===== config.mk =====
export PLATFORM = asap7
export DESIGN_NAME = wb_stage
export DESIGN_NICKNAME = d
export VERILOG_FILES = /design/src/rtl/wb_pkg.sv /design/src/rtl/load_align.sv /design/src/rtl/wb_stage.sv
export SDC_FILE = /design/constraint.sdc
export NUM_CORES = 1
export LEC_CHECK = 0
export BUFFER_PORTS_ARGS = -buffer_cell BUFx2_ASAP7_75t_R
export CAP_MARGIN = 30
export CORE_ASPECT_RATIO = 0.8
export CORE_MARGIN = 1
export CORE_UTILIZATION = 46
export CORNER = TC
export DETAILED_ROUTE_END_ITERATION = 12
export PLACE_DENSITY = 0.71
export SYNTH_ARGS = -nofsm -noshare
export SYNTH_HDL_FRONTEND = slang
export SYNTH_HIERARCHICAL = 1
export SYNTH_MINIMUM_KEEP_SIZE = 0
export SYNTH_SLANG_ARGS = --single-unit

===== constraint.sdc =====
# times in ps, capacitances in fF
create_clock -name clk -period 410 [get_ports clk]
set_input_delay 82 -clock clk [delete_from_list [all_inputs] [get_ports clk]]
set_output_delay 82 -clock clk [all_outputs]
set_load 1 [all_outputs]

===== src/rtl/wb_pkg.sv =====
// Shared types for the MEM/WB boundary: load encodings and the pipeline payload.
package wb_pkg;
   localparam int unsigned XLEN   = 32;
   localparam int unsigned REG_AW = 5;

   typedef enum logic [2:0] {
      LD_B  = 3'b000,
      LD_H  = 3'b001,
      LD_W  = 3'b010,
      LD_BU = 3'b100,
      LD_HU = 3'b101
   } load_t;

   typedef struct packed {
      logic              valid;
      logic [REG_AW-1:0] rd;
      logic              reg_write;
      logic              mem_to_reg;
      load_t             load_type;
      logic [XLEN-1:0]   mem_data;
      logic [XLEN-1:0]   alu_result;
   } mem_wb_t;
endpackage


===== src/rtl/load_align.sv =====
// Load byte/halfword extraction with sign/zero extension and misalignment detection.
module load_align
   import wb_pkg::*;
(
   input  logic [XLEN-1:0] word_i,
   input  logic [1:0]      off_i,
   input  load_t           load_type_i,
   output logic [XLEN-1:0] data_o,
   output logic            misaligned_o
);
   logic [7:0]  byte_sel;
   logic [15:0] half_sel;

   always_comb begin
      byte_sel     = word_i[{off_i, 3'b000} +: 8];
      half_sel     = off_i[1] ? word_i[16 +: 16] : word_i[0 +: 16];
      data_o       = word_i;
      misaligned_o = 1'b0;
      case (load_type_i)
         LD_B:  data_o = {{(XLEN-8){byte_sel[7]}}, byte_sel};
         LD_BU: data_o = {{(XLEN-8){1'b0}}, byte_sel};
         LD_H: begin
            data_o       = {{(XLEN-16){half_sel[15]}}, half_sel};
            misaligned_o = off_i[0];
         end
         LD_HU: begin
            data_o       = {{(XLEN-16){1'b0}}, half_sel};
            misaligned_o = off_i[0];
         end
         // LD_W and any undefined code behave as a full-word load
         default: misaligned_o = (off_i != 2'b00);
      endcase
   end
endmodule


===== src/rtl/wb_stage.sv =====
// Writeback stage: MEM/WB register, load alignment, RF write/forward port,
// retired counter and sticky misaligned-load flag.
module wb_stage
   import wb_pkg::*;
#(
   parameter int unsigned CNT_W = 32
) (
   input  logic              clk,
   input  logic              reset,
   input  logic              valid_in,
   input  logic              stall,
   input  logic              flush,
   input  logic [XLEN-1:0]   mem_data_in,
   input  logic [XLEN-1:0]   alu_result_in,
   input  logic [REG_AW-1:0] rd_in,
   input  logic              reg_write_in,
   input  logic              mem_to_reg_in,
   input  logic [2:0]        load_type_in,
   output logic              rf_we,
   output logic [REG_AW-1:0] rf_waddr,
   output logic [XLEN-1:0]   rf_wdata,
   output logic              fwd_valid,
   output logic [REG_AW-1:0] fwd_rd,
   output logic [XLEN-1:0]   fwd_data,
   output logic [CNT_W-1:0]  retired_count,
   output logic              misalign_err
);
   mem_wb_t          pipe_q, pipe_d;
   logic [CNT_W-1:0] cnt_q, cnt_d;
   logic             err_q, err_d;
   logic [XLEN-1:0]  ld_data;
   logic             ld_mis;
   logic             misaligned;
   logic             advance;

   load_align u_load_align (
      .word_i       (pipe_q.mem_data),
      .off_i        (pipe_q.alu_result[1:0]),
      .load_type_i  (pipe_q.load_type),
      .data_o       (ld_data),
      .misaligned_o (ld_mis)
   );

   assign misaligned = pipe_q.valid & pipe_q.mem_to_reg & ld_mis;
   assign advance    = ~stall | flush;

   // Next state: flush inserts a bubble, stall holds, otherwise capture MEM.
   always_comb begin
      pipe_d = pipe_q;
      cnt_d  = cnt_q;
      err_d  = err_q | misaligned;
      if (flush) begin
         pipe_d = '0;
      end else if (!stall) begin
         pipe_d.valid      = valid_in;
         pipe_d.rd         = rd_in;
         pipe_d.reg_write  = reg_write_in;
         pipe_d.mem_to_reg = mem_to_reg_in;
         pipe_d.load_type  = load_t'(load_type_in);
         pipe_d.mem_data   = mem_data_in;
         pipe_d.alu_result = alu_result_in;
      end
      if (advance && pipe_q.valid) begin
         cnt_d = cnt_q + CNT_W'(1);
      end
   end

   always_ff @(posedge clk or negedge reset) begin
      if (!reset) begin
         pipe_q <= '0;
         cnt_q  <= '0;
         err_q  <= 1'b0;
      end else begin
         pipe_q <= pipe_d;
         cnt_q  <= cnt_d;
         err_q  <= err_d;
      end
   end

   assign rf_we         = pipe_q.valid & pipe_q.reg_write & (pipe_q.rd != '0) & ~misaligned;
   assign rf_waddr      = pipe_q.rd;
   assign rf_wdata      = pipe_q.mem_to_reg ? ld_data : pipe_q.alu_result;
   assign fwd_valid     = rf_we;
   assign fwd_rd        = rf_waddr;
   assign fwd_data      = rf_wdata;
   assign retired_count = cnt_q;
   assign misalign_err  = err_q;
endmodule

[Word-level counts from Yosys, hierarchy flattened]
Cells that the tools add are included.
Storage, ports and cells
  register bits: 108
  output and inout bits: 109
Cells by class
  add/subtract/negate cells: 1
  eq/ne operators: 4
  shift-type cells: 1
  multiplexer cells: 6
  bitwise gates (word level): 9
  reduce and logical (&&, ||, !) cells: 6
Operator list (number)
  two-way mux 75 bit: 2
  case mux 32 bit (4 select lines): 1
  adder 32 x 1 -> 32 bit, second input constant: 1
  two-way mux 32 bit: 1
  indexed part select 32 x 6 -> 8 bit: 1
  two-way mux 16 bit: 1
  == test 3 bit, second input constant: 2
  bitwise AND 1 bit: 5
  nonzero test 5 bit: 1
  OR reduction 2 bit: 2
  == test 3 x 1 -> 1 bit, second input constant: 1
  logical NOT 3 bit: 1
  != test 2 x 1 -> 1 bit, second input constant: 1
  NOT 1 bit: 2
  OR 1 bit: 2
  case mux 1 bit (2 select lines): 1
  nonzero test 2 bit: 1
  logical AND 1 bit: 1

[Logic depth before layout (Yosys ltp)]
Gate-level depths: netlist of run 1.
  depth in word-level cells: 6
  depth in mapped cells: 9

[By module]
Netlist of run 1, hierarchy kept.
By module, submodules not included
  wb_stage: instances 1, cells each 671, area an instance 86.503 µm², sequential area each 40.941 µm²
  load_align: instances 1, cells each 96, area an instance 10.235 µm², sequential area each 0.000 µm²

[Least setup slack after synthesis of run 1]
No wires, ideal clock.
  kind: reg-to-output
  start point: register pipe_q[1] in the netlist's numbering
  end point: output port rf_wdata[7]
  data arrival time: 263.6 ps
  data required time: 328.0 ps
  setup slack: 64.4 ps
  cell stages (with the launch flop): 9
  cell sequence: DFFASRHQNx1 > INVx1 > INVx1 > AO21x1 > AO22x2 > BUFx6f > AO221x2 > AO21x1 > BUFx2
On the way
  cells in the longest elaborated chain, start to end: 3
  elaborated cells on any way between the ends: 4
  classes of those cells: 1 x shift; 3 x mux
Ends and longest elaborated chain
  start, declared: line wb_stage.sv:28  | mem_wb_t pipe_q, pipe_d;
  start signal, assigned: line wb_stage.sv:74  | pipe_q <= pipe_d;
  indexed part select 32 x 6 -> 8 bit / two-way mux 16 bit (equally long branches): line load_align.sv:15, load_align.sv:16
  case mux 32 bit (4 select lines) (*): line load_align.sv:19  | case (load_type_i)
  net ld_data[7]: line wb_stage.sv:31  | logic [XLEN-1:0] ld_data;
  two-way mux 32 bit (*): line wb_stage.sv:82  | assign rf_wdata = pipe_q.mem_to_reg ? ld_data : pipe_q.alu_result;
  end, declared: line wb_stage.sv:21  | output logic [XLEN-1:0] rf_wdata,
The timed path passes the listed nets; every way through them passes the cells marked *.

[Worst setup path after layout of run 1]
  start point: register pipe_q[64] in the netlist's numbering
  end point: output port rf_wdata[28]
On the way
  cells in the longest elaborated chain, start to end: 3
  elaborated cells on any way between the ends: 6
  classes of those cells: 3 x eq/ne; 2 x mux; 1 x reduce/logical
Ends and longest elaborated chain (line)
  == test 3 bit, or another cell as far along: load_align.sv:19
  case mux 32 bit (4 select lines) (*): load_align.sv:19
  net ld_data[28]: wb_stage.sv:31
  two-way mux 32 bit (*): wb_stage.sv:82
Marks and branches as above.

==> results of run 1 <==
area by class of cell:
cell class              count  area (µm²)
multi-input cells         458       44.94
inverters                 118       5.322
repair buffers            202       15.41
fillers                  1156       88.44
well taps                  94       2.741
tie cells                 108       4.724
flip-flops and latches    108       40.94
clock buffers              10       1.094
clock inverters             6       1.283
layout by cell type, fill, tap and decap left out, types with 7 or more instances in the layout:
master         n
AND2x2       196
AO21x1       132
AO221x1        7
AO221x2       12
AO22x1         9
BUFx2        179
BUFx3         19
BUFx4          9
DFFASRHQNx1  108
INVx1        107
INVx2         11
OR3x1         18
OR4x1         15
TIEHIx1      108
XNOR2x2       17
metrics by stage:
stage          cell area (µm²)  setup slack, ps  power, mW
3_5_place_dp             112.5            30.60     0.4826
4_1_cts                  116.2           -6.560     0.6562
6_report                 116.5           -7.412     0.6535
2_1_floorplan            101.4            64.45     0.4258
5_1_grt                  116.5           -17.57     0.6774
3_3_place_gp             112.5            39.68     0.4810
per-layer routing:
layer	vias to the layer above	global-route usage (%)	wire length, µm
M6	0	0	0
M7	-	0	0
M3	598	17.48	979
M2	3869	25.94	878
M4	123	3.992	331
M5	0	3.911	130
M1	2788	-	-
cell usage after synthesis (all sizes together):
master       n
AND2       197
OA21         3
NOR2         5
AOI21        6
AO32         5
INV        118
AO221       19
OR3         18
AO211        1
OAI21        5
AND3         2
AOI22        1
OR4         15
NOR3         1
BUF         86
NAND2        1
OR5          3
AO21       134
TIEHI        1
DFFASRHQN  108
XNOR2       19
OA211        3
AND5         1
AO22        10
OR2          5
path summary, 6_finish.rpt:
| path | start | to | slack, ps | depth (start not counted) |
|---|---|---|---|---|
| worst max-delay path | pipe_q[64] | rf_wdata[28] | -7 | 7 |
| worst min-delay path | reset | retired_count[28] | 29 | 1 |
| worst max register to register | retired_count[8] | retired_count[28] | 91 | 5 |
| worst min register to register | retired_count[14] | retired_count[14] | 61 | 1 |
| max in group asynchronous | reset | pipe_q[27] | 273 | 2 |
| min in group clk | alu_result_in[4] | pipe_q[4] | 42 | 3 |
sequential cells by signal, indices dropped and copies added, names as in the netlist:
register	cells
pipe_q	70
retired_count	32
fwd_rd	5
misalign_err	1
repair_timing:
item                                    in CTS  in global routing
endpoints found under the setup margin      66                 66
setup buffers                                2                  0
pin swaps                                    4                  2
gates resized for setup                     25                  3
cloned                                       5                  0
where the power goes:
part | switching [mW] | total, mW | internal [mW] | leakage (nW)
Combinational | 0.0994 | 0.208 | 0.108 | 71.7
Clock | 0.116 | 0.174 | 0.0585 | 2.13
Sequential | 0.0210 | 0.272 | 0.251 | 17.4
logic make-up after synthesis:
logic type / Yosys count / synth area share (%)
other: 1 / 0.04521
AND/OR/NAND/NOR: 248 / 22.88
flip-flops: 108 / 42.32
buffers and inverters: 204 / 12.04
XOR/XNOR: 19 / 3.180
AO/OA/AOI/OAI: 187 / 19.53
==> impl_summary.txt, run 1 <==
----------------------------------------------------
[Outcome]
  Status ... complete, but fails checks
  Failing checks ... setup timing

[STA]
  Final period demand of the worst path ... 417.4 ps
  Achievable frequency ... 2396 MHz
  Setup repair after global routing missed its margin ... true
  WHS ... 28.92 ps
  Setup-failing EPs final ... 42
  Final clock period utilization by the worst path ... 101.8%
  Transition time at the pin with the least slew margin ... 203.4 ps
  Rel. slew slack ... 36.44%
  Worst path setup slack after routing ... -7.412 ps
  Clock skew after layout ... 6.322 ps
  Number of pins exceeding their max-slew limit in the final report ... 0
  Hold Vio Cnt, Final ... 0
  Total negative slack for setup checks ... -129.5 ps

[Setup path]
  Crit Path Category ... reg -> out
  CP required ... 328 ps
  Largest driver fanout on the critical path ... 9
  Top Family by Delay on Critical Path ... compound AO/OA/AOI/OAI gates
  Delay of the slowest cell on the worst path ... 66 ps
  Buf/Inv on CP ... 3
  Crit path DAT ... 335 ps
  CP Capture Type ... output port
  Critical Path Source Type ... flip-flop
  List of cells traversed by the critical path ... INVx2 -> INVx2 -> AND3x4 -> AO22x2 -> AO221x2 -> AO21x1 -> BUFx2
  Cell type of the slowest stage on the worst timing path ... DFFASRHQNx1
  Cell repeated most along the worst path ... INVx2

[Die]
  Overall die width ... 18.21 µm
  Num ports ... 188
  Total die area ... 272.6 µm²
  Effective utilization at floorplan ... 47.21%
  Row count ... 47
  Die H ... 14.97 µm
  Placeable core area ... 204.9 µm²

[Clock network]
  Clock H-tree levels ... 3
  Clock Sinks ... 108
  CTS Hold Bufs ... 0
  Clock-pin slew on the worst setup and hold paths ... 34 ps
  Maximum root-to-sink buffer count ... 2
  CTS tree ... built
  TritonCTS Buffers ... 9
  CTS root buffer ... BUFx4
  Worst-Skew Late Latency ... 70 ps

[Layout]
  Area overhead of the layout relative to synthesis ... 20.38%
  Ratio of cells with drive above 1 in the final layout ... 47.13%
  Final cell utilization of the core ... 56.83%
  Final standard cell count with taps included and fillers excluded ... 1104
  Layout Nets ... 1084
  Diode count ... 0

[GRT]
  Wire length of the first global-routing pass ... 3512 µm
  Pin count of the biggest net entering global routing ... 77
  Total routing usage reported by global routing ... 10.29%
  Number of global-route vias before repair ... 6573
  Remaining global-route overflow ... 0

[Synthesis]
  Register area share after synthesis ... 42.32%
  Synth Area per Inst ... 0.1261 µm²
  Post-synthesis instance total ... 767
  Most area-hungry cell type in the Yosys netlist ... DFFASRHQNx1
  Cell types occupying the most area after synthesis ... DFFASRHQNx1 (42%), AND2x2 (18%), AO21x1 (12%)
  Synthesis-stage register bit count ... 108
  Share of the synthesized area in the top cell type ... 42.32%
  Post-synth cell types ... 31
  Yosys Warn Count ... 33
  Synthesized cell area ... 96.74 µm²

[Place]
  Hpwl dp ... 1673 µm
  Global placer's final weighted congestion ... 0.5702
  Post-Place Cells ... 1081
  Buffers added on ports ... 187

[Routing]
  Post-detailed-route wirelength per cell ... 2.101 µm
  Via density ... 6.683
  Wire length after detailed routing ... 2319 µm
  Drt first pass iters ... 5
  1st-iter DRT viols ... 145
  Antenna viol nets, final ... 0
  Via count ... 7378
  Post-route DRC ... 0

[Job]
  Max-cap viol count ... 0

[Power and ir drop]
  Peak VDD IR ... 3.900 mV
  Total leakage power ... 91.25 nW
  Power density over the cells ... 5612 nW/µm²

[Min path]
  Worst hold path type ... in -> async

----------------------------------------------------
(Power assumes the default switching activity.)
==> inputs of run 2 (changes only) <==
==> constraint.sdc (replaced) <==
# times in ps, capacitances in fF
create_clock -name clk -period 410 [get_ports clk]
set_input_delay 0 -clock clk [delete_from_list [all_inputs] [get_ports clk]]
set_output_delay 0 -clock clk [all_outputs]
set_load 1 [all_outputs]
==> run 2 against run 1 <==
  * The flow now finishes without violations
  * Global-route usage is 0.72 points higher
  * Power increased by 5.0%
  * Sequential power hardly changed
  * Worst hold slack worse by 26 ps
  * Critical path depth unchanged
  * Clock-buffer cell count is 1 lower
  * Setup slack better by 28 ps
  * Cell count up 20%
  * Die area unchanged
  * Combinational power rose by 18%
  * Clock skew is 0.53 ps higher
  * Via count up 12%
  * Largest cell class unchanged
  * Largest power group unchanged
==> impl_summary.txt, run 2 (synthesized netlist as in run 1, its figures left out) <==
----------------------------------------------------
[Outcome]
  Status ... completed

[GRT]
  Number of global-route vias before repair ... 7879 (+20%)
  Pin count of the biggest net entering global routing ... 77 (unchanged)
  Remaining global-route overflow ... 0 (unchanged)
  Wire length of the first global-routing pass ... 3851 µm (+9.7%)
  Total routing usage reported by global routing ... 11.01% (+0.72 points)

[Die]
  Overall die width ... 18.21 µm (unchanged)
  Row count ... 47 (unchanged)
  Placeable core area ... 204.9 µm² (unchanged)
  Effective utilization at floorplan ... 47.21% (unchanged)
  Die H ... 14.97 µm (unchanged)
  Num ports ... 188 (unchanged)
  Total die area ... 272.6 µm² (unchanged)

[Clock network]
  CTS tree ... built
  Clock H-tree levels ... 3 (unchanged)
  Maximum root-to-sink buffer count ... 2 (unchanged)
  TritonCTS Buffers ... 9 (unchanged)
  Worst-Skew Late Latency ... 71 ps (about the same)
  CTS root buffer ... BUFx4
  Clock Sinks ... 108 (unchanged)
  Clock-pin slew on the worst setup and hold paths ... 35 ps (about the same)

[Setup path]
  Crit Path Category ... reg -> out
  Critical Path Source Type ... flip-flop
  CP required ... 410 ps (+82 ps)
  Largest driver fanout on the critical path ... 25 (+16)
  Crit path DAT ... 390 ps (+54 ps)
  CP Capture Type ... output port

[Power and ir drop]
  Power density over the cells ... 5230 nW/µm² (-6.8%)
  Total leakage power ... 104.8 nW (+15%)
  Peak VDD IR ... 3.998 mV (+2.5%)

[Layout]
  Register with the highest flop count ... pipe_q
  Area overhead of the layout relative to synthesis ... 35.63%
  Ratio of cells with drive above 1 in the final layout ... 56.09% (+9.0 points)
  Final standard cell count with taps included and fillers excluded ... 1326 (+20%)
  Diode count ... 0 (unchanged)
  Layout Nets ... 1306 (+20%)
  Most used cells in the layout excluding fill and tap cells ... BUFx2 (417), AND2x2 (197), AO21x1 (134)
  Fillers ... 1187 (+2.7%)
  Most common cell after layout, fill and taps aside ... BUFx2
  Largest register FFs ... 70 (unchanged)

[STA]
  Final period demand of the worst path ... 389.5 ps (-27.88 ps)
  Total negative slack for setup checks ... 0 ps (+129.5 ps)
  Setup-failing EPs final ... 0 (-100%)
  Transition time at the pin with the least slew margin ... 183.1 ps (-20.28 ps)
  Rel. slew slack ... 42.78% (+6.3 points)
  Achievable frequency ... 2567 MHz (+7.2%)
  Number of pins exceeding their max-slew limit in the final report ... 0 (unchanged)
  Final clock period utilization by the worst path ... 95.01% (-6.8 points)
  Clock skew after layout ... 6.855 ps (+0.5334 ps)
  Worst path setup slack after routing ... 20.47 ps (+27.88 ps)
  Setup repair after global routing missed its margin ... false
  Hold Vio Cnt, Final ... 0 (unchanged)

[Routing]
  M3 Wirelength ... 1176 µm (+20%)
  Antenna viol nets, final ... 0 (unchanged)
  1st-iter DRT viols ... 150 (+3.4%)
  Via count ... 8258 (+12%)
  M4 layer wire length in the routed design ... 339 µm (+2.4%)
  Via density ... 6.228 (-6.8%)
  Wire length after detailed routing ... 2488 µm (+7.3%)
  Post-detailed-route wirelength per cell ... 1.876 µm (-11%)
  DR top layer ... M5
  Wire length on M2 ... 858 µm (-2.3%)
  Post-route DRC ... 0 (unchanged)
  Drt first pass iters ... 4 (-1)

[Place]
  Global placer's final weighted congestion ... 0.5721 (+0.33%)
  Setup slack at placement ... 51.58 ps (+20.97 ps)
  Hpwl dp ... 1695 µm (+1.3%)
  Post-Place Cells ... 1078 (-0.28%)
  Buffers added on ports ... 187 (unchanged)

[Min path]
  Worst hold path type ... in -> reg

[Job]
  Max-cap viol count ... 0 (unchanged)

----------------------------------------------------
==> run 2: changes by cell type in the layout (fill, tap and decap cells not counted), moves of 3 or more <==
cell and delta:
AO22x2 -3, BUFx2 +238, BUFx3 -10, BUFx6f -3, INVx1 +5, INVx2 -6
INVx6 +3
==> run 2: cell type report <==
class / count / area, µm² / area share [%]
Multi-Input combinational cell: 454 / 44.10 / 33.61
Sequential cell: 108 / 40.94 / 31.20
Timing Repair Buffer: 428 / 31.57 / 24.06
Inverter: 118 / 5.263 / 4.012
Tie cell: 108 / 4.724 / 3.600
Tap cell: 94 / 2.741 / 2.089
Clock inverter: 7 / 0.9477 / 0.7223
Clock buffer: 9 / 0.9185 / 0.7001
==> run 2: power breakdown <==
part | switching (mW) | internal, mW | total [mW]
combinational | 0.109 | 0.137 | 0.246
clock | 0.118 | 0.0510 | 0.169
sequential | 0.0212 | 0.250 | 0.272
total | 0.248 | 0.439 | 0.686
==> run 2: timing repair <==
| item | 4_1_cts | 5_1_grt |
|---|---|---|
| setup buffers | 0 | 0 |
| endpoints found under the hold margin | 142 | 114 |
| hold buffers | 221 | 11 |
| endpoints found under the setup margin | 50 | 22 |
==> run 2: worst max-delay path, cell delays in order, from the launching register on <==
cell	delay, ps
DFFASRHQNx1	65
INVx2	32
INVx3	28
AO21x1	32
AO22x2	57
AO221x2	49
AO21x1	25
BUFx2	22
==> run 2: worst paths after layout <==
path / start / endpoint / slack, ps / cells after the start
setup / recovery: pipe_q[1] / fwd_data[26] / 20 / 7
hold / removal: stall / retired_count[1] / 3 / 5
hold reg to reg: retired_count[14] / retired_count[14] / 63 / 1
setup reg to reg: retired_count[8] / retired_count[21] / 90 / 5
max in group asynchronous: reset / pipe_q[16] / 349 / 7
min in group asynchronous: reset / retired_count[29] / 13 / 6
==> run 2: per-stage QoR <==
| stage | hold slack (ps) | utilization [%] | total power [mW] | area (µm²) |
|---|---|---|---|---|
| after floorplan | -21.16 | - | 0.4258 | 101.4 |
| after global placement | 41.02 | 54.80 | 0.4804 | 112.3 |
| after detailed placement | 41.31 | 54.80 | 0.4820 | 112.3 |
| after CTS | -39.57 | 63.64 | 0.6848 | 130.4 |
| after global routing | 0.5475 | 64.04 | 0.7104 | 131.2 |
| final | 2.801 | 64.04 | 0.6862 | 131.2 |
==> run 2: metal layers <==
layer | track usage (%) | vias up
M1 | - | 3222
M2 | 25.55 | 4307
M3 | 21.53 | 608
M4 | 3.412 | 121
M5 | 3.614 | 0
M6 | 0 | 0
M7 | 0 | -
==> inputs of run 3 (changes only) <==
- clock period: 410 -> 440 ps (I/O delays scaled with it)
==> run 3 against run 2 <==
  * Non-clock buffer count unchanged
  * Sequential share of layout area down 0.10 points
  * Design area up 0.32%
  * Largest cell class unchanged
  * Clock-buffer cell count up 1
  * Sequential cell count unchanged
  * Critical path type unchanged
==> impl_summary.txt, run 3 (synthesized netlist as in run 1, its figures left out) <==
----------------------------------------------------
[Outcome]
  Status ... completed

[STA]
  Clock skew after layout ... 5.836 ps (-1.020 ps)
  Transition time at the pin with the least slew margin ... 207.1 ps (+24.01 ps)
  Setup repair after global routing missed its margin ... false
  Achievable frequency ... 2496 MHz
  WHS ... 9.628 ps (+6.827 ps)
  Final clock period utilization by the worst path ... 91.05%
  Final period demand of the worst path ... 400.6 ps
  Worst path setup slack after routing ... 39.39 ps (+18.92 ps)
  Setup-failing EPs final ... 0 (unchanged)
  Number of pins exceeding their max-slew limit in the final report ... 0 (unchanged)
  Rel. slew slack ... 35.28% (-7.5 points)
  Total negative slack for setup checks ... 0 ps (unchanged)
  Hold Vio Cnt, Final ... 0 (unchanged)

[Layout]
  Largest register FFs ... 70 (unchanged)
  Register with the highest flop count ... pipe_q
  Diode count ... 0 (unchanged)
  Area overhead of the layout relative to synthesis ... 36.07%
  Layout Nets ... 1306 (unchanged)
  Fillers ... 1160 (-2.3%)
  Footprint of the flip-flops and latches ... 40.94 µm² (unchanged)
  Ratio of cells with drive above 1 in the final layout ... 55.93% (-0.16 points)
  Most used cells in the layout excluding fill and tap cells ... BUFx2 (418), AND2x2 (197), AO21x1 (134)
  Most common cell after layout, fill and taps aside ... BUFx2
  Final standard cell count with taps included and fillers excluded ... 1326 (unchanged)
  Design area ... 131.6 µm² (+0.32%)
  Final cell utilization of the core ... 64.24% (+0.21 points)
  Area used by multi-input combinational logic ... 44.10 µm² (unchanged)

[Setup path]
  List of cells traversed by the critical path ... INVx1 -> INVx1 -> AO21x1 -> AO22x2 -> AO221x2 -> AO21x1 -> BUFx2
  Cell type of the slowest stage on the worst timing path ... DFFASRHQNx1
  Endpoint of the lowest-slack register-to-register path ... retired_count[24]
  Largest driver fanout on the critical path ... 25 (unchanged)
  Crit Path Category ... reg -> out
  Depth of the most critical reg-to-reg path ... 5 (unchanged)
  Internal reg-to-reg setup slack ... 125 ps (+35 ps)
  Source of the worst register-to-register timing path ... retired_count[8]
  CP Capture Type ... output port
  Delay of the slowest cell on the worst path ... 62 ps (-4 ps)
  Crit path DAT ... 401 ps (+11 ps)
  Critical Path Source Type ... flip-flop
  CP required ... 440 ps (+30 ps)

[Power and ir drop]
  Total leakage power ... 105.2 nW (+0.31%)
  Power density over the cells ... 4905 nW/µm² (-6.2%)
  Peak VDD IR ... 3.738 mV (-6.5%)
  Total power consumption of the routed design ... 0.6456 mW (-5.9%)

[GRT]
  Pin count of the biggest net entering global routing ... 73 (-5.2%)
  Remaining global-route overflow ... 0 (unchanged)
  Wire length of the first global-routing pass ... 3820 µm (-0.80%)
  Number of global-route vias before repair ... 7841 (-0.48%)
  Total routing usage reported by global routing ... 10.91% (-0.097 points)

[Routing]
  Via density ... 6.332 (+1.7%)
  Antenna viol nets, final ... 0 (unchanged)
  Via count ... 8396 (+1.7%)
  Post-detailed-route wirelength per cell ... 1.852 µm (-1.3%)
  DR top layer ... M5
  M4 layer wire length in the routed design ... 310 µm (-8.6%)
  1st-iter DRT viols ... 128 (-15%)
  Wire length on M2 ... 870 µm (+1.4%)
  Wire length after detailed routing ... 2456 µm (-1.3%)
  Drt first pass iters ... 4 (unchanged)
  Post-route DRC ... 0 (unchanged)
  M3 Wirelength ... 1160 µm (-1.4%)

[Die]
  Placeable core area ... 204.9 µm² (unchanged)
  Num ports ... 188 (unchanged)
  Row count ... 47 (unchanged)
  Total die area ... 272.6 µm² (unchanged)
  Overall die width ... 18.21 µm (unchanged)
  Die H ... 14.97 µm (unchanged)
  Effective utilization at floorplan ... 47.21% (unchanged)

[Clock network]
  Worst-Skew Late Latency ... 69 ps (about the same)
  Maximum root-to-sink buffer count ... 2 (unchanged)
  Clock H-tree levels ... 3 (unchanged)
  CTS tree ... built
  Number of setup buffers added after CTS ... 0 (unchanged)
  Clock-pin slew on the worst setup and hold paths ... 33 ps (-2 ps)
  Clock Sinks ... 108 (unchanged)
  TritonCTS Buffers ... 9 (unchanged)
  CTS root buffer ... BUFx4

[Job]
  Max-cap viol count ... 0 (unchanged)

[Place]
  Post-Place Cells ... 1078 (unchanged)
  Buffers added on ports ... 187 (unchanged)
  Setup slack at placement ... 125.4 ps (+73.85 ps)
  Hpwl dp ... 1676 µm (-1.1%)
  Area of placed instances ... 112.5 µm² (+0.21%)
  Global placer's final weighted congestion ... 0.5725 (about the same)

[Min path]
  Worst hold path type ... in -> async

----------------------------------------------------
run 3: repair_timing:
action / in CTS / in global routing
gates resized for setup: 0 / 0
endpoints found under the setup margin: 0 / 0
hold buffers: 222 / 10
endpoints found under the hold margin: 115 / 4
run 3: worst max path at each step:
| stage | from | end | slack, ps | cells past startpoint |
|---|---|---|---|---|
| 2_1_floorplan | retired_count[8] | retired_count[31] | 148 | 5 |
| 3_3_place_gp | pipe_q[1] | fwd_data[28] | 131 | 7 |
| 3_5_place_dp | pipe_q[1] | fwd_data[28] | 125 | 7 |
| 4_1_cts | pipe_q[1] | fwd_data[28] | 44 | 7 |
| 5_1_grt | pipe_q[1] | rf_wdata[28] | 21 | 7 |
| 6_report | pipe_q[1] | rf_wdata[28] | 39 | 7 |
run 3: final cells by class:
| type | count | area share [%] |
|---|---|---|
| well taps | 94 | 2.082 |
| tie cells | 108 | 3.589 |
| multi-input cells | 454 | 33.51 |
| flip-flops and latches | 108 | 31.10 |
| clock inverters | 6 | 0.8418 |
| clock buffers | 10 | 0.8308 |
| inverters | 118 | 3.965 |
| repair buffers | 428 | 24.08 |
run 3: per-layer routing:
layer,vias to the layer above,GRT usage (%)
M6,0,0
M3,594,21.19
M4,115,3.179
M5,0,3.614
M7,-,0
M2,4465,25.68
M1,3222,-
run 3: report_power, final:
group          internal (mW)  switching (mW)
sequential             0.233          0.0201
combinational          0.128           0.101
clock                 0.0549           0.108
run 3: worst max-delay path, delay by kind of cell (launching register included):
kind                   cells  cell delay, ps
AO/OA/AOI/OAI              4             164
flip-flops                 1              62
buffers and inverters      3             100
